The PDK used here is IHP SG13G2 with a modified .lib file: the timing, capacitance and power values were changed, while the .lef, .gds and wire RC files are unchanged. All results below are for the modified .lib, and differ from what the original PDK gives.

$ cat config.mk
export PLATFORM = ihp-sg13g2
export DESIGN_NAME = ecc_lane_port
export DESIGN_NICKNAME = d
export VERILOG_FILES = /design/src/rtl/ecc_pkg.sv /design/src/rtl/ecc_lane_shifter.sv /design/src/rtl/ecc_lane_port.sv
export SDC_FILE = /design/constraint.sdc
export NUM_CORES = 2
export LEC_CHECK = 0
export BUFFER_PORTS_ARGS = -buffer_cell sg13g2_buf_2
export CAP_MARGIN = 30
export CORE_MARGIN = 24
export CORE_UTILIZATION = 35
export DETAILED_ROUTE_END_ITERATION = 10
export LIB_FILES = /design/modified/sg13g2_stdcell_typ_1p20V_25C.lib
export PLACE_DENSITY_LB_ADDON = 0.05
export SYNTH_ARGS = -nofsm -noshare
export SYNTH_HDL_FRONTEND = slang
export SYNTH_SLANG_ARGS = --single-unit
$ cat constraint.sdc
create_clock -name clk -period 2.1 [get_ports clk]
set_input_delay 0.42 -clock clk [delete_from_list [all_inputs] [get_ports clk]]
set_output_delay 0.42 -clock clk [all_outputs]
set_load 0.02 [all_outputs]
$ cat src/rtl/ecc_pkg.sv
// Shared constants, encodings and helpers for the ECC lane-serial front end.
package ecc_pkg;

    localparam int MAX_BITS = 128;
    localparam int NUM_OPS  = 6;
    localparam int OP_PX    = 3;
    localparam int OP_PY    = 4;

    typedef enum logic [1:0] {
        BITS16  = 2'b00,
        BITS32  = 2'b01,
        BITS64  = 2'b10,
        BITS128 = 2'b11
    } mode_e;

    typedef enum logic [2:0] {
        IDLE,
        MODE1,
        MODE0,
        LOAD,
        START,
        WAIT_CORE,
        SEND
    } state_e;

    function automatic int width_of(input logic [1:0] mode);
        return 16 << mode;
    endfunction

    function automatic int beats(input logic [1:0] mode, input int lanes);
        return width_of(mode) / lanes;
    endfunction

endpackage

$ cat src/rtl/ecc_lane_shifter.sv
// MAX_BITS-wide shift register: clear, LANES-wide shift-in at the LSB end,
// and parallel load. The serial output is taken from the top LANES bits.
module ecc_lane_shifter #(
    parameter int WIDTH = 128,
    parameter int LANES = 1
) (
    input  logic             clk,
    input  logic             rst,
    input  logic             clr,
    input  logic             shift_en,
    input  logic             load_en,
    input  logic [LANES-1:0] lane_in,
    input  logic [WIDTH-1:0] load_val,
    output logic [WIDTH-1:0] q
);

    always_ff @(posedge clk) begin
        if (rst || clr)
            q <= '0;
        else if (load_en)
            q <= load_val;
        else if (shift_en)
            q <= {q[WIDTH-LANES-1:0], lane_in};
    end

endmodule

$ cat src/rtl/ecc_lane_port.sv
// Lane-serial command/result front end for the ECC point-multiplication core:
// deserialises mode plus six operands, starts the core, serialises Rx/Ry back out.
module ecc_lane_port #(
    parameter int MAX_BITS = 128,
    parameter int LANES    = 1,
    parameter int BEATW    = 7
) (
    input  logic                clk,
    input  logic                rst,
    input  logic                i_data_valid,
    input  logic                i_cmd,
    input  logic                i_mode,
    input  logic [LANES-1:0]    i_a,
    input  logic [LANES-1:0]    i_b,
    input  logic [LANES-1:0]    i_prime,
    input  logic [LANES-1:0]    i_Px,
    input  logic [LANES-1:0]    i_Py,
    input  logic [LANES-1:0]    i_m,
    input  logic                i_out_ready,
    output logic                o_data_valid,
    output logic [LANES-1:0]    o_Px,
    output logic [LANES-1:0]    o_Py,
    output logic                o_busy,
    output logic                o_cmd_err,
    output logic                o_core_start,
    output logic [1:0]          o_core_mode,
    output logic [MAX_BITS-1:0] o_core_a,
    output logic [MAX_BITS-1:0] o_core_b,
    output logic [MAX_BITS-1:0] o_core_prime,
    output logic [MAX_BITS-1:0] o_core_Px,
    output logic [MAX_BITS-1:0] o_core_Py,
    output logic [MAX_BITS-1:0] o_core_m,
    input  logic                i_core_done,
    input  logic [MAX_BITS-1:0] i_core_Rx,
    input  logic [MAX_BITS-1:0] i_core_Ry
);
    import ecc_pkg::*;

    state_e state_q, state_d;
    mode_e  mode_q;
    logic [BEATW-1:0] beat_q, last_beat;
    logic loaded_q, reload_q, cmd_err_q;
    logic strobe, reload_ok, retire, core_accept, unused_res;
    logic [7:0] align_sh;

    logic [NUM_OPS-1:0][LANES-1:0]    op_lane;
    logic [NUM_OPS-1:0][MAX_BITS-1:0] op_q;
    logic [1:0][MAX_BITS-1:0]         res_q, res_aligned;

    assign strobe      = (state_q == IDLE) && i_data_valid;
    assign reload_ok   = strobe && i_cmd && loaded_q;
    assign retire      = (state_q == SEND) && i_out_ready;
    assign core_accept = (state_q == WAIT_CORE) && i_core_done;
    assign last_beat   = BEATW'(beats(mode_q, LANES) - 1);

    // Results are pre-shifted so bit W-1 sits at the top and leaves first.
    assign align_sh       = 8'(MAX_BITS - width_of(mode_q));
    assign res_aligned[0] = i_core_Rx << align_sh;
    assign res_aligned[1] = i_core_Ry << align_sh;

    assign op_lane = {i_m, i_Py, i_Px, i_prime, i_b, i_a};

    for (genvar g = 0; g < NUM_OPS; g++) begin : g_op
        localparam bit IS_POINT = (g == OP_PX) || (g == OP_PY);
        ecc_lane_shifter #(.WIDTH(MAX_BITS), .LANES(LANES)) u_sh (
            .clk      (clk),
            .rst      (rst),
            .clr      ((state_q == MODE0) || (IS_POINT && reload_ok)),
            .shift_en ((state_q == LOAD) && (IS_POINT || !reload_q)),
            .load_en  (1'b0),
            .lane_in  (op_lane[g]),
            .load_val ('0),
            .q        (op_q[g])
        );
    end

    for (genvar g = 0; g < 2; g++) begin : g_res
        ecc_lane_shifter #(.WIDTH(MAX_BITS), .LANES(LANES)) u_sh (
            .clk      (clk),
            .rst      (rst),
            .clr      (1'b0),
            .shift_en (retire),
            .load_en  (core_accept),
            .lane_in  ('0),
            .load_val (res_aligned[g]),
            .q        (res_q[g])
        );
    end

    // Only the leading lane of each result register is observed.
    assign unused_res = ^{res_q[0][MAX_BITS-LANES-1:0], res_q[1][MAX_BITS-LANES-1:0]};

    always_ff @(posedge clk) begin
        if (rst)
            state_q <= IDLE;
        else
            state_q <= state_d;
    end

    always_comb begin
        state_d      = state_q;
        o_busy       = (state_q != IDLE);
        o_core_start = 1'b0;
        o_data_valid = 1'b0;
        case (state_q)
            IDLE: begin
                if (strobe && !i_cmd)
                    state_d = MODE1;
                else if (reload_ok)
                    state_d = LOAD;
            end
            MODE1:     state_d = MODE0;
            MODE0:     state_d = LOAD;
            LOAD:      if (beat_q == last_beat) state_d = START;
            START: begin
                o_core_start = 1'b1;
                state_d      = WAIT_CORE;
            end
            WAIT_CORE: if (i_core_done) state_d = SEND;
            SEND: begin
                o_data_valid = 1'b1;
                if (retire && (beat_q == last_beat))
                    state_d = IDLE;
            end
            default:   state_d = IDLE;
        endcase
    end

    always_ff @(posedge clk) begin
        if (rst) begin
            mode_q    <= BITS16;
            beat_q    <= '0;
            loaded_q  <= 1'b0;
            reload_q  <= 1'b0;
            cmd_err_q <= 1'b0;
        end else begin
            cmd_err_q <= strobe && i_cmd && !loaded_q;
            if (strobe)
                reload_q <= i_cmd;
            if (state_q == MODE1)
                mode_q <= mode_e'({i_mode, mode_q[0]});
            if (state_q == MODE0)
                mode_q <= mode_e'({mode_q[1], i_mode});
            if ((state_q == LOAD) || retire)
                beat_q <= (beat_q == last_beat) ? '0 : beat_q + 1'b1;
            if ((state_q == LOAD) && (beat_q == last_beat))
                loaded_q <= 1'b1;
        end
    end

    assign o_cmd_err    = cmd_err_q;
    assign o_core_mode  = mode_q;
    assign o_core_a     = op_q[0];
    assign o_core_b     = op_q[1];
    assign o_core_prime = op_q[2];
    assign o_core_Px    = op_q[OP_PX];
    assign o_core_Py    = op_q[OP_PY];
    assign o_core_m     = op_q[5];
    assign o_Px = o_data_valid ? res_q[0][MAX_BITS-1 -: LANES] : '0;
    assign o_Py = o_data_valid ? res_q[1][MAX_BITS-1 -: LANES] : '0;

endmodule

$ cat ihp-sg13g2_excerpts/config.mk
# Some lines of ihp-sg13g2/config.mk
# The design's config.mk overrides what is set with ?=.
export DONT_USE_CELLS += \
sg13g2_lgcp_1 \
sg13g2_sighold \
sg13g2_slgcp_1 \
sg13g2_dfrbp_2
export MIN_ROUTING_LAYER    ?= Metal2
export MAX_ROUTING_LAYER    ?= Metal5
$ cat ihp-sg13g2_excerpts/tech.lef
# Some lines of ihp-sg13g2/lef/sg13g2_tech.lef
LAYER Metal1
  TYPE ROUTING ;
  DIRECTION HORIZONTAL ;
  PITCH 0.42 ;
  WIDTH 0.16 ;
END Metal1
LAYER Metal2
  TYPE ROUTING ;
  DIRECTION VERTICAL ;
  PITCH 0.48 ;
  WIDTH 0.20 ;
END Metal2
LAYER Metal3
  TYPE ROUTING ;
  DIRECTION HORIZONTAL ;
  PITCH 0.42 ;
  WIDTH 0.20 ;
END Metal3
LAYER Metal4
  TYPE ROUTING ;
  DIRECTION VERTICAL ;
  PITCH 0.48 ;
  WIDTH 0.20 ;
END Metal4
LAYER Metal5
  TYPE ROUTING ;
  DIRECTION HORIZONTAL ;
  PITCH 0.42 ;
  WIDTH 0.20 ;
END Metal5
# Some lines of ihp-sg13g2/lef/sg13g2_stdcell.lef
SITE CoreSite
  CLASS CORE ;
  SIZE 0.48 BY 3.78 ;
END CoreSite
$ cat ihp-sg13g2_excerpts/setRC.tcl
# Some lines of ihp-sg13g2/setRC.tcl
# kohm/um and pF/um, for estimates until the routed wires are extracted.
set_layer_rc -layer Metal2 -resistance 2.53519E-03 -capacitance 1.69121E-04
set_layer_rc -layer Metal3 -resistance 1.54329E-03 -capacitance 1.82832E-04
set_layer_rc -layer Metal4 -resistance 6.31424E-04 -capacitance 1.66454E-04
set_layer_rc -layer Metal5 -resistance 6.84051E-04 -capacitance 8.57431E-05
set_wire_rc -signal -resistance 2.07259E-03 -capacitance 1.73072E-04
set_wire_rc -clock -resistance 2.48603E-03 -capacitance 1.44812E-04
$ cat ihp-sg13g2_excerpts/modified/cells.lib
/* Modified .lib (not the original IHP SG13G2 values) */
/* An excerpt, not the whole library; the values are the modified ones that the flow read. Cells:
   for some kinds of gate, the type with the most total area after synthesis. It also covers part of
   the worst setup path after synthesis. Some of that path's arcs have their delay table, with only
   the index points near the path's slews and loads. Where several tables fit an arc's edges, the
   slowest sets its delay; tables that set no delay on this path are left out. The other tables are
   samples, cut to their first index points. Everything else is left out. */
/* /design/modified/sg13g2_stdcell_typ_1p20V_25C.lib (modified) */
library (sg13g2_stdcell_typ_1p20V_25C) {
  delay_model : table_lookup;
  capacitive_load_unit (1,pf);
  leakage_power_unit : "1pW";
  time_unit : "1ns";
  voltage_unit : "1V";
  nom_voltage : 1.2;
  power_lut_template (POWER_7x7ds1) {
    variable_1 : input_transition_time;
    variable_2 : total_output_net_capacitance;
  }
  lu_table_template (TIMING_DELAY_7x7ds1) {
    variable_1 : input_net_transition;
    variable_2 : total_output_net_capacitance;
  }
  power_lut_template (passive_POWER_7x1ds1) {
    variable_1 : input_transition_time;
  }
  cell (sg13g2_a21oi_1) {
    area : 9.072;
    cell_leakage_power : 66.3967;
    pin (Y) {
      direction : "output";
      function : "!((A1*A2)+B1)";
      timing () {
        related_pin : "A1";
        timing_sense : negative_unate;
        timing_type : combinational;
        cell_rise (TIMING_DELAY_7x7ds1) {
          index_1 ("0.0186, 0.0966");
          index_2 ("0.001, 0.0234");
          values ( \
            "0.0455029, 0.173342", \
            "0.0704684, 0.204827" \
          );
        }
      }
      internal_power () {
        related_pin : "B1";
        rise_power (POWER_7x7ds1) {
          index_1 ("0.0186, 0.0966, 0.174");
          index_2 ("0.001, 0.0234, 0.039");
          values ( \
            "0.00231502, 0.00277691, 0.0027343", \
            "0.00225366, 0.00252001, 0.00256959", \
            "0.00241263, 0.00244099, 0.00250241" \
          );
        }
      }
    }
    pin (A1) {
      direction : "input";
      capacitance : 0.00331531;
    }
    pin (A2) {
      direction : "input";
      capacitance : 0.00335444;
    }
    pin (B1) {
      direction : "input";
      capacitance : 0.00316612;
    }
  }
  cell (sg13g2_and3_1) {
    area : 12.7008;
    cell_leakage_power : 109.996;
    pin (X) {
      direction : "output";
      function : "(A*B*C)";
      timing () {
        related_pin : "A";
        timing_sense : positive_unate;
        timing_type : combinational;
        cell_rise (TIMING_DELAY_7x7ds1) {
          index_1 ("0.0186, 0.0966, 0.174");
          index_2 ("0.001, 0.0234");
          values ( \
            "0.0827084, 0.152267", \
            "0.111964, 0.181993", \
            "0.133261, 0.204702" \
          );
        }
      }
    }
    pin (A) {
      direction : "input";
      capacitance : 0.00299215;
    }
    pin (B) {
      direction : "input";
      capacitance : 0.002967;
    }
    pin (C) {
      direction : "input";
      capacitance : 0.00297653;
    }
  }
  cell (sg13g2_buf_2) {
    area : 9.072;
    pin (X) {
      direction : "output";
      function : "A";
      timing () {
        related_pin : "A";
        timing_sense : positive_unate;
        timing_type : combinational;
        cell_rise (TIMING_DELAY_7x7ds1) {
          index_1 ("0.0186, 0.0966");
          index_2 ("0.001, 0.0468, 0.078");
          values ( \
            "0.0762529, 0.171635, 0.231155", \
            "0.127171, 0.224023, 0.283478" \
          );
        }
      }
    }
    pin (A) {
      direction : "input";
      capacitance : 0.00238353;
    }
  }
  cell (sg13g2_buf_8) {
    area : 23.5872;
    cell_leakage_power : 374.053;
    pin (X) {
      direction : "output";
      function : "A";
      timing () {
        related_pin : "A";
        timing_sense : positive_unate;
        timing_type : combinational;
        cell_rise (TIMING_DELAY_7x7ds1) {
          index_1 ("0.0186, 0.0966, 0.174, 0.3294");
          index_2 ("0.001, 0.1872");
          values ( \
            "0.0759837, 0.175047", \
            "0.127403, 0.228065", \
            "0.160855, 0.264188", \
            "0.209228, 0.31863" \
          );
        }
      }
    }
    pin (A) {
      direction : "input";
      capacitance : 0.00779486;
    }
  }
  cell (sg13g2_dfrbpq_1) {
    area : 48.9888;
    cell_leakage_power : 423.728;
    pin (Q) {
      direction : "output";
      function : "IQ";
      timing () {
        related_pin : "CLK";
        timing_sense : non_unate;
        timing_type : rising_edge;
        cell_rise (TIMING_DELAY_7x7ds1) {
          index_1 ("0.0186, 0.0966, 0.174");
          index_2 ("0.001, 0.0234, 0.039, 0.0648");
          values ( \
            "0.192264, 0.272514, 0.325793, 0.414193", \
            "0.238476, 0.319433, 0.372855, 0.460815", \
            "0.270049, 0.350857, 0.404265, 0.492212" \
          );
        }
      }
    }
    pin (CLK) {
      direction : "input";
      capacitance : 0.0026035;
      internal_power () {
        rise_power (passive_POWER_7x1ds1) {
          index_1 ("0.0186, 0.0966");
          values ( \
            "0.017233, 0.0166304" \
          );
        }
      }
    }
    pin (D) {
      direction : "input";
      capacitance : 0.00133444;
    }
    pin (RESET_B) {
      direction : "input";
      capacitance : 0.00478146;
    }
    ff (IQ,IQN) {
      clear : "RESET_B'";
      clocked_on : "CLK";
      next_state : "D";
    }
  }
  cell (sg13g2_inv_1) {
    area : 5.4432;
    cell_leakage_power : 48.5125;
    pin (Y) {
      direction : "output";
      function : "!(A)";
      timing () {
        related_pin : "A";
        timing_sense : negative_unate;
        timing_type : combinational;
        cell_rise (TIMING_DELAY_7x7ds1) {
          index_1 ("0.0186, 0.0966");
          index_2 ("0.001, 0.0234, 0.039");
          values ( \
            "0.027968, 0.11546, 0.174266", \
            "0.0541734, 0.173235, 0.234385" \
          );
        }
      }
    }
    pin (A) {
      direction : "input";
      capacitance : 0.00260938;
    }
  }
  cell (sg13g2_mux2_1) {
    area : 18.144;
    cell_leakage_power : 128.096;
    pin (X) {
      direction : "output";
      function : "(!S*A0)+(S*A1)";
    }
    pin (A0) {
      direction : "input";
      capacitance : 0.00230786;
    }
    pin (A1) {
      direction : "input";
      capacitance : 0.00239423;
    }
    pin (S) {
      direction : "input";
      capacitance : 0.00419176;
    }
  }
  cell (sg13g2_mux4_1) {
    area : 38.1024;
    pin (X) {
      direction : "output";
      function : "(A0*(!S0*!S1))+(A1*(S0*!S1))+(A2*(!S0*S1))+(A3*(S0*S1))";
      timing () {
        related_pin : "S0";
        timing_sense : negative_unate;
        timing_type : combinational;
        when : "(A2 * !A3 * S1)";
        cell_fall (TIMING_DELAY_7x7ds1) {
          index_1 ("0.0966, 0.174, 0.3294");
          index_2 ("0.001, 0.0234, 0.039");
          values ( \
            "0.286002, 0.384582, 0.433789", \
            "0.316816, 0.415288, 0.463961", \
            "0.362155, 0.460394, 0.508869" \
          );
        }
      }
    }
    pin (A0) {
      direction : "input";
      capacitance : 0.00230939;
    }
    pin (A1) {
      direction : "input";
      capacitance : 0.00229058;
    }
    pin (A2) {
      direction : "input";
      capacitance : 0.00230827;
    }
    pin (A3) {
      direction : "input";
      capacitance : 0.00235953;
    }
    pin (S0) {
      direction : "input";
      capacitance : 0.00684649;
    }
    pin (S1) {
      direction : "input";
      capacitance : 0.00416498;
    }
  }
  cell (sg13g2_nand2_1) {
    area : 7.2576;
    cell_leakage_power : 56.8719;
    pin (Y) {
      direction : "output";
      function : "!(A*B)";
      timing () {
        related_pin : "A";
        timing_sense : negative_unate;
        timing_type : combinational;
        cell_rise (TIMING_DELAY_7x7ds1) {
          index_1 ("0.0186, 0.0966");
          index_2 ("0.001, 0.0234, 0.039");
          values ( \
            "0.0195375, 0.0746999, 0.111883", \
            "0.0375868, 0.111381, 0.14989" \
          );
        }
      }
      internal_power () {
        related_pin : "B";
        rise_power (POWER_7x7ds1) {
          index_1 ("0.0186, 0.0966, 0.174");
          index_2 ("0.001, 0.0234");
          values ( \
            "0.00285804, 0.00307421", \
            "0.00263453, 0.00287476", \
            "0.00280498, 0.00278441" \
          );
        }
      }
    }
    pin (A) {
      direction : "input";
      capacitance : 0.00297251;
    }
    pin (B) {
      direction : "input";
      capacitance : 0.00306746;
    }
  }
  cell (sg13g2_nor2_1) {
    area : 7.2576;
    cell_leakage_power : 68.8265;
    pin (Y) {
      direction : "output";
      function : "!(A+B)";
    }
    pin (A) {
      direction : "input";
      capacitance : 0.00294946;
    }
    pin (B) {
      direction : "input";
      capacitance : 0.00283149;
    }
  }
  cell (sg13g2_nor3_2) {
    area : 16.3296;
    pin (Y) {
      direction : "output";
      function : "!(A+B+C)";
      timing () {
        related_pin : "C";
        timing_sense : negative_unate;
        timing_type : combinational;
        cell_fall (TIMING_DELAY_7x7ds1) {
          index_1 ("0.0186, 0.0966, 0.174");
          index_2 ("0.001, 0.0468, 0.078");
          values ( \
            "0.0195051, 0.0667845, 0.0975547", \
            "0.0386175, 0.1081, 0.141404", \
            "0.0484076, 0.139015, 0.178103" \
          );
        }
      }
    }
    pin (A) {
      direction : "input";
      capacitance : 0.0055869;
    }
    pin (B) {
      direction : "input";
      capacitance : 0.00557925;
    }
    pin (C) {
      direction : "input";
      capacitance : 0.00540469;
    }
  }
  cell (sg13g2_o21ai_1) {
    area : 9.072;
    cell_leakage_power : 98.7792;
    pin (Y) {
      direction : "output";
      function : "!((A1+A2)*B1)";
      timing () {
        related_pin : "A1";
        timing_sense : negative_unate;
        timing_type : combinational;
        cell_rise (TIMING_DELAY_7x7ds1) {
          index_1 ("0.0186, 0.0966, 0.174");
          index_2 ("0.001, 0.0234");
          values ( \
            "0.090236, 0.301896", \
            "0.12872, 0.345643", \
            "0.153743, 0.383083" \
          );
        }
      }
    }
    pin (A1) {
      direction : "input";
      capacitance : 0.00380985;
    }
    pin (A2) {
      direction : "input";
      capacitance : 0.00377488;
    }
    pin (B1) {
      direction : "input";
      capacitance : 0.00362688;
    }
  }
  cell (sg13g2_or3_1) {
    area : 12.7008;
    cell_leakage_power : 70.7153;
    pin (X) {
      direction : "output";
      function : "(A+B+C)";
      timing () {
        related_pin : "A";
        timing_sense : positive_unate;
        timing_type : combinational;
        cell_rise (TIMING_DELAY_7x7ds1) {
          index_1 ("0.0186, 0.0966");
          index_2 ("0.001, 0.0234, 0.039");
          values ( \
            "0.0819866, 0.16789, 0.223402", \
            "0.133911, 0.220316, 0.275777" \
          );
        }
      }
    }
    pin (A) {
      direction : "input";
      capacitance : 0.00259423;
    }
    pin (B) {
      direction : "input";
      capacitance : 0.00252763;
    }
    pin (C) {
      direction : "input";
      capacitance : 0.00240308;
    }
  }
  cell (sg13g2_tiehi) {
    area : 7.2576;
    cell_leakage_power : 42.3883;
    pin (L_HI) {
      direction : "output";
      function : "1";
    }
  }
  cell (sg13g2_xor2_1) {
    area : 14.5152;
    cell_leakage_power : 131.22;
    pin (X) {
      direction : "output";
      function : "(A^B)";
      timing () {
        related_pin : "A";
        timing_sense : non_unate;
        timing_type : combinational;
        cell_rise (TIMING_DELAY_7x7ds1) {
          index_1 ("0.0186, 0.0966, 0.174");
          index_2 ("0.001, 0.0234");
          values ( \
            "0.0499173, 0.162067", \
            "0.0742387, 0.190202", \
            "0.0891225, 0.213886" \
          );
        }
      }
    }
    pin (A) {
      direction : "input";
      capacitance : 0.00540055;
    }
    pin (B) {
      direction : "input";
      capacitance : 0.00482747;
    }
  }
}
# results with the modified .lib
=== Word-level counts from Yosys, hierarchy flattened ===
Cells that the tools add are included.

* Register bits after elaboration: 1039
* Input bits: 269
* Output and inout port bits: 776
* Logic and storage cells: 71

* $add $sub $neg: 3
* Equality and inequality tests: 11
* Shift operators: 3
* Mux-type cells: 16
* Bitwise operators: 1
* Reductions and logical operators: 22

{| class="wikitable"
|+ Operator list
! operator !! count
|-
| two-way mux 128 bit || 4
|-
| left shift 128 x 8 -> 128 bit || 2
|-
| one-hot mux 3 bit (7 select lines) || 1
|-
| two-way mux 3 bit || 5
|-
| logical AND 1 bit || 10
|-
| == test 3 bit (second input constant) || 3
|-
| left shift 5 x 2 -> 8 bit (first input constant) || 1
|-
| subtractor 8 bit (first input constant) || 1
|-
| adder 7 x 1 -> 7 bit (second input constant) || 1
|-
| == test 7 bit || 1
|-
| two-way mux 7 bit || 1
|-
| subtractor 7 x 2 -> 7 bit (second input constant) || 1
|-
| == test 3 x 2 -> 1 bit (second input constant) || 2
|-
| two-way mux 1 bit || 5
|-
| logical OR 1 bit || 4
|-
| != test 2 bit (second input constant) || 2
|-
| AND reduction 4 bit || 1
|-
| == test 3 x 1 -> 1 bit (second input constant) || 1
|-
| logical NOT 1 bit || 3
|-
| logical NOT 3 bit || 1
|-
| != test 3 x 2 -> 1 bit (second input constant) || 1
|-
| nonzero test 3 bit || 1
|-
| != test 2 x 1 -> 1 bit (second input constant) || 1
|-
| AND reduction 2 bit || 1
|-
| 2 further kinds || 2
|}

=== Longest topological paths before layout ===
* Depth in word-level cells: 7
* Depth in mapped cells: 11
* Mapped depth without buffers: 5

=== Hierarchy ===
A second synthesis with hierarchy kept.

* Cells, all modules: 6153
* Area, all modules: 112199.4 sq um

{| class="wikitable"
|+ Modules (own cells, without submodules)
! module !! times used !! cells an instance !! area an instance (sq um) !! sequential area each (sq um)
|-
| ecc_lane_shifter || 8 || 701 || 13094.5 || 6270.6
|-
| ecc_lane_port || 1 || 545 || 7443.2 || 734.8
|}

=== Worst setup path after synthesis ===
OpenSTA, ideal clock, no wires.

* Path kind: register to register
* From: reg mode_q[1] (netlist: o_core_mode[1])
* To: reg g_res[0].u_sh.q[116]
* Arrival time: 1348 ps
* Required time: 1938 ps
* Slack: 590 ps
* Stages on the path, launching flop included: 8
* Clock period less this slack: 1510 ps
* Cell sequence: dfrbpq_1 -> buf_8 -> buf_8 -> buf_2 -> mux4_1 -> mux2_1 -> nor2_1 -> nor3_2

* Word-level cells in the longest chain between the ends: 4

{| class="wikitable"
|+ Ends and longest elaborated chain
! element !! RTL line !! text
|-
| start: declaration || ecc_lane_port.sv:40 || <nowiki>mode_e mode_q;</nowiki>
|-
| start signal: assignment || ecc_lane_port.sv:141 || <nowiki>mode_q <= mode_e'({i_mode, mode_q[0]});</nowiki>
|-
| start signal: assignment || ecc_lane_port.sv:143 || <nowiki>mode_q <= mode_e'({mode_q[1], i_mode});</nowiki>
|-
| left shift 5 x 2 -> 8 bit || ecc_pkg.sv:27 || <nowiki>return 16 << mode;</nowiki>
|-
| subtractor 8 bit || ecc_lane_port.sv:57 || <nowiki>assign align_sh = 8'(MAX_BITS - width_of(mode_q));</nowiki>
|-
| left shift 128 x 8 -> 128 bit || ecc_lane_port.sv:58 || <nowiki>assign res_aligned[0] = i_core_Rx << align_sh;</nowiki>
|-
| two-way mux 128 bit || ecc_lane_shifter.sv:20 || <nowiki>else if (load_en)</nowiki>
|-
| end signal: assignment || ecc_lane_shifter.sv:21 || <nowiki>q <= load_val;</nowiki>
|-
| end signal: assignment || ecc_lane_shifter.sv:23 || <nowiki>q <= {q[WIDTH-LANES-1:0], lane_in};</nowiki>
|-
| end: declaration || ecc_lane_shifter.sv:14 || <nowiki>output logic [WIDTH-1:0] q</nowiki>
|}

No other way between the ends.
A chain may end at the register's enable or synchronous reset.

=== Worst setup path in the final report ===
* From: reg state_q[2]
* To: reg g_op[2].u_sh.q[102]

* Word-level cells in the longest chain between the ends: 2
* Elaborated cells between the ends (all ways): 4

{| class="wikitable"
|+ Ends and longest elaborated chain
! element !! RTL line !! text
|-
| start: declaration || ecc_lane_port.sv:39 || <nowiki>state_e state_q, state_d;</nowiki>
|-
| start signal: assignment || ecc_lane_port.sv:97 || <nowiki>state_q <= state_d;</nowiki>
|-
| == test 3 x 2 -> 1 bit, on equally long branches || ecc_lane_port.sv:69, ecc_lane_port.sv:68 ||
|-
| logical AND 1 bit / logical OR 1 bit (equally long branches) || ecc_lane_port.sv:69, ecc_lane_shifter.sv:18 ||
|-
| end signal: assignment || ecc_lane_shifter.sv:21 ||
|-
| end signal: assignment || ecc_lane_shifter.sv:23 ||
|-
| end: declaration || ecc_lane_shifter.sv:14 ||
|}

Several ways; a longest one is shown, not always the timed one.

=== The excerpt's cells in the synthesized netlist ===
{| class="wikitable"
|+ Cells by type
! library cell !! count !! area of all instances (sq um)
|-
| dfrbpq_1 || 1039 || 50899.4
|-
| nand2_1 || 1671 || 12127.4
|-
| a21oi_1 || 815 || 7393.7
|-
| buf_8 || 177 || 4174.9
|-
| mux2_1 || 129 || 2340.6
|-
| nor2_1 || 299 || 2170.0
|-
| and3_1 || 96 || 1219.3
|-
| mux4_1 || 32 || 1219.3
|-
| buf_2 || 132 || 1197.5
|-
| nor3_2 || 50 || 816.5
|-
| or3_1 || 32 || 406.4
|-
| o21ai_1 || 7 || 63.5
|-
| inv_1 || 8 || 43.5
|-
| xor2_1 || 3 || 43.5
|-
| tiehi || 1 || 7.3
|-
| types not in the excerpt (20) || 640 || 7493.4
|-
| all cells || 5131 || 91616.2
|}

=== Slew, load and delay along the worst setup path after synthesis ===
OpenSTA, ideal clock, no wires.

* Path kind: register to register
* Clock arrival at the launching flip-flop: 0.0000 ns

{| class="wikitable"
|+ Arcs
! library cell !! timing arc !! edge in and out !! input transition (ns) !! fanout !! load (pF) !! arc delay (ns) !! output arrival (ns)
|-
| dfrbpq_1 || CLK->Q || rise->rise || 0.0000 || 2 || 0.0279 || 0.2768 || 0.2768
|-
| buf_8 || A->X || rise->rise || 0.1491 || 7 || 0.0247 || 0.1632 || 0.4399
|-
| buf_8 || A->X || rise->rise || 0.0434 || 10 || 0.0362 || 0.1111 || 0.5510
|-
| buf_2 || A->X || rise->rise || 0.0441 || 10 || 0.0698 || 0.2325 || 0.7835
|-
| mux4_1 || S0->X || rise->fall || 0.2047 || 1 || 0.0024 || 0.3318 || 1.1153
|-
| mux2_1 || A1->X || fall->fall || 0.0478 || 1 || 0.0028 || 0.1400 || 1.2553
|-
| nor2_1 || B->Y || fall->rise || 0.0429 || 1 || 0.0056 || 0.0626 || 1.3179
|-
| nor3_2 || C->Y || rise->fall || 0.0608 || 1 || 0.0013 || 0.0303 || 1.3482
|}

* Arrival time: 1.3482 ns
* Required time: 1.9378 ns
* Slack: 0.5895 ns

# results with the modified .lib
==> impl_summary.md <==
Clocking
The maximum root-to-sink buffer count is 4. The cell chosen for the clock root is sg13g2_buf_16. After clock tree synthesis, the clock-pin slew on the worst setup and hold paths is 0.03 ns. CTS saw 1,039 sinks. The H-tree level count is 5. The number of buffers added by the clock tree synthesis step is 179. The CTS tree is done. For the worst-skew pair, the clock arrives at the later sink with an insertion delay of 0.60 ns.

Final layout
Leaving out fill and tap cells, the most frequent cell in the layout is sg13g2_nand2_1. The utilization after layout is 45.35%. The total number of nets in the final design is 8,041. The fraction of layout instances using a drive strength above 1 is 19.41%. The library cells used most frequently in the layout, excluding fill and tap cells, are 1,671 x sg13g2_nand2_1, 1,171 x sg13g2_buf_2, 1,039 x sg13g2_tiehi.

The filler cells instantiated in the layout total 15,690. Relative to the synthesized area, the layout overhead comes to 28.16%. The diode insertion count for antenna repair is 0.

STA
The measured slew at the worst slew-check pin is 0.4703 ns. The max-fanout violation count is 1. The clock period could shrink to 1.936 ns. Static timing analysis puts the maximum clock frequency at 516.4 MHz. Setup repair after global routing left no endpoint under its margin. The count of pins over their slew limit is 0.

The final worst clock skew is 0.02077 ns. The final number of hold-violating endpoints was 0. The worst relative slew slack is 81.24%. The final period utilization is 92.21%. The final setup violation count is 0. The total negative slack for setup checks is 0 ns.

GRT
Global routing used 10.49% of the available tracks. The total overflow left after global routing is 0. The via count of the first global-routing pass is 44,450.

The initial antenna violation count is 0. The wire length of the first global-routing pass is 369,600 um. The largest net degree at the start of global routing is 17.

Detailed routing
The total number of vias is 42,620. The first detailed-routing pass ran for 5 iterations. For this run, design rule violations remaining after detail routing come to 0. The overall routed net length is 262,200 um. In this run, the number of DRC markers left after iteration 0 of detailed routing was 2,118.

Dividing the detail-routed wire length by the instance count gives 33.73 um. The final antenna-violating net count is 0. The number of vias per cell after detailed routing is 5.482.

Logic synthesis
The cell area that synthesis handed to floorplanning was 91,620 um2. The number of distinct standard cells referenced by the synthesized netlist is 35. Dividing the synthesized area by the synthesized cell count gives 17.86 um2. The number of storage elements in the synthesis netlist is 1,039. The cell count after synthesis is 5,131. The sequential cell area fraction in the yosys report is 55.56%.

For this run, the leading register cell type out of synthesis is sg13g2_dfrbpq_1. For this run, the number of Yosys warnings is 1.

Critical path
The critical path is of the reg2reg type. The kind of end point of the critical path is a register. The startpoint of the most critical register-to-register path is state_q[2]. At the worst endpoint, the required time is 2.52 ns. The maximum single-stage delay on the critical path is 0.29 ns. The slowest stage of the critical path belongs to the cell sg13g2_dfrbpq_2. The largest fanout on the critical path is 8. In this design, the critical path's most frequently occurring cell is sg13g2_buf_1.

The worst setup path is launched from a register. The length in cells of the worst reg-to-reg path is 10. The arrival time of the worst setup path is 2.36 ns. The critical path goes through buf_1 -> nor2b_2 -> nand3b_1 -> buf_8 -> buf_8 -> buf_1 -> buf_2 -> buf_1 -> nand2_1 -> a21oi_1. The endpoint identified for the worst register-to-register timing path is g_op[2].u_sh.q[102]. The register-to-register setup slack is 0.16 ns.

Placed design
The number of port buffers is 1,044. The post-DP HPWL is 216,600 um. At the end of routability-driven placement, the weighted congestion stood at 0.6128.

Floorplan
During I/O placement, the number of pins put on the boundary was 1,045. The die extent in x is 559.6 um. The vertical die dimension is 559.6 um. The effective utilization at floorplan is 35.38%.

The site row count is 134. The floorplan step defined a die boundary enclosing 313,200 um2. The area inside the core boundary is 258,900 um2. The well tap count is 0.

Run
Across the run, the number of max-cap violations was 0.

Hold path
The cell depth of the worst hold path is 3. The worst hold-check path type is in2reg. The startpoint identified for the worst hold timing path is i_core_Rx[35].

The worst hold endpoint is g_res[0].u_sh.q[35].

Status
The flow ran to the end, but the final reports show violations. The checks that failed: fanout limit.

Power
The peak ir drop on the vdd network is 31.72 mV. For this design the ratio of total power to cell area is 547.4 nW/um2. In this run the static leakage power is 6792 nW.
## final cells by class
cell class | count | area [um2] | area share (%)
clock buffers | 181 | 8210 | 6.992
clock inverters | 1 | 5.443 | 0.004636
inverters | 8 | 48.99 | 0.04172
multi-input cells | 3578 | 32600 | 27.76
flip-flops and latches | 1039 | 50910 | 43.36
tie cells | 1039 | 7541 | 6.422
repair buffers | 1927 | 18110 | 15.42
## cells in the mapped netlist (32+ instances only)
library cell	n	area, um2
sg13g2_a21oi_1	815	7394
sg13g2_a221oi_1	128	1858
sg13g2_and3_1	96	1219
sg13g2_buf_1	79	573.4
sg13g2_buf_2	132	1198
sg13g2_buf_4	103	1495
sg13g2_buf_8	177	4175
sg13g2_dfrbpq_1	1039	50900
sg13g2_mux2_1	129	2341
sg13g2_mux4_1	32	1219
sg13g2_nand2_1	1671	12130
sg13g2_nand3_1	101	916.3
sg13g2_nor2_1	299	2170
sg13g2_nor3_1	177	1606
sg13g2_nor3_2	50	816.5
sg13g2_or3_1	32	406.4
## how the worst max path moves through the flow
stage,from,endpoint,slack [ns],cells after the start
3_5_place_dp,i_core_done,g_res[0].u_sh.q[18],-0.19,10
4_1_cts,state_q[2],o_Py,0.009,4
3_3_place_gp,state_q[1],g_op[1].u_sh.q[79],-0.07,8
5_1_grt,state_q[1],g_res[1].u_sh.q[89],0.0004,10
2_1_floorplan,o_core_mode[1],g_res[0].u_sh.q[116],0.59,7
6_report,state_q[2],g_op[2].u_sh.q[102],0.16,10
## stage by stage
stage	std cells	instance area, um2	power, W	worst slack, ns	hold slack [ns]
after floorplan	6169	99150	0.04367	0.5895	0.3167
after CTS	7770	117300	0.06454	0.009417	0.00002548
after global routing	7773	117400	0.06549	0.0004006	0.003208
after global placement	7529	108200	0.04426	-0.07142	0.3283
final	7773	117400	0.06428	0.1635	0.1423
after detailed placement	7538	108200	0.04424	-0.1937	0.3317
## critical path: cells and delay by family (launching register included)
| kind | cells | cell delay, ns |
|---|---|---|
| buf+inv | 6 | 1.17 |
| flops | 1 | 0.29 |
| simple gates | 3 | 0.23 |
| compound gates | 1 | 0.07 |
## sequential cells by signal (all words and copies together), names as in the netlist
name and count:
o_core_mode 2, state_q 3, beat_q 7, o_cmd_err 1, g_res.u_sh.q 256, reload_q 1
loaded_q 1, g_op.u_sh.q 768
## what timing repair did
action,4_1_cts,5_1_grt
hold buffers,49,0
resized for setup,14,29
hold endpoints to repair,50,0
setup endpoints to repair,9,248
pin swaps,1,2
gates cloned,0,0
setup buffers,2,3
## kinds of logic (layout without fill, tap and decap cells)
| logic type | count (synthesis) | count (layout) | synth area share, % |
|---|---|---|---|
| other | 1 | 1039 | 0.007922 |
| buffers and inverters | 513 | 2117 | 8.862 |
| multiplexers | 161 | 161 | 3.886 |
| flip-flops | 1039 | 1039 | 55.56 |
| AND/OR/NAND/NOR | 2459 | 2459 | 21.40 |
| AO/OA/AOI/OAI | 954 | 954 | 10.22 |
| XOR/XNOR | 4 | 4 | 0.06337 |
## routing by layer
metal / wire, um / part of all wire, % / vias up / GRT usage [%]
Metal1: - / - / 22350 / -
Metal2: 137100 / 52 / 19760 / 24.87
Metal3: 120800 / 46 / 497 / 17.61
Metal4: 4153 / 1.6 / 6 / 0.08436
Metal5: 111 / 0.042 / - / 0.009703
## power breakdown
group	total (W)	internal, W	switching, W
logic	0.00215	0.000926	0.00122
clock network	0.0204	0.0143	0.00611
registers	0.0417	0.0417	0.0000116
total	0.0643	0.0569	0.00734
Note: power is estimated with default switching activity, not from simulation.
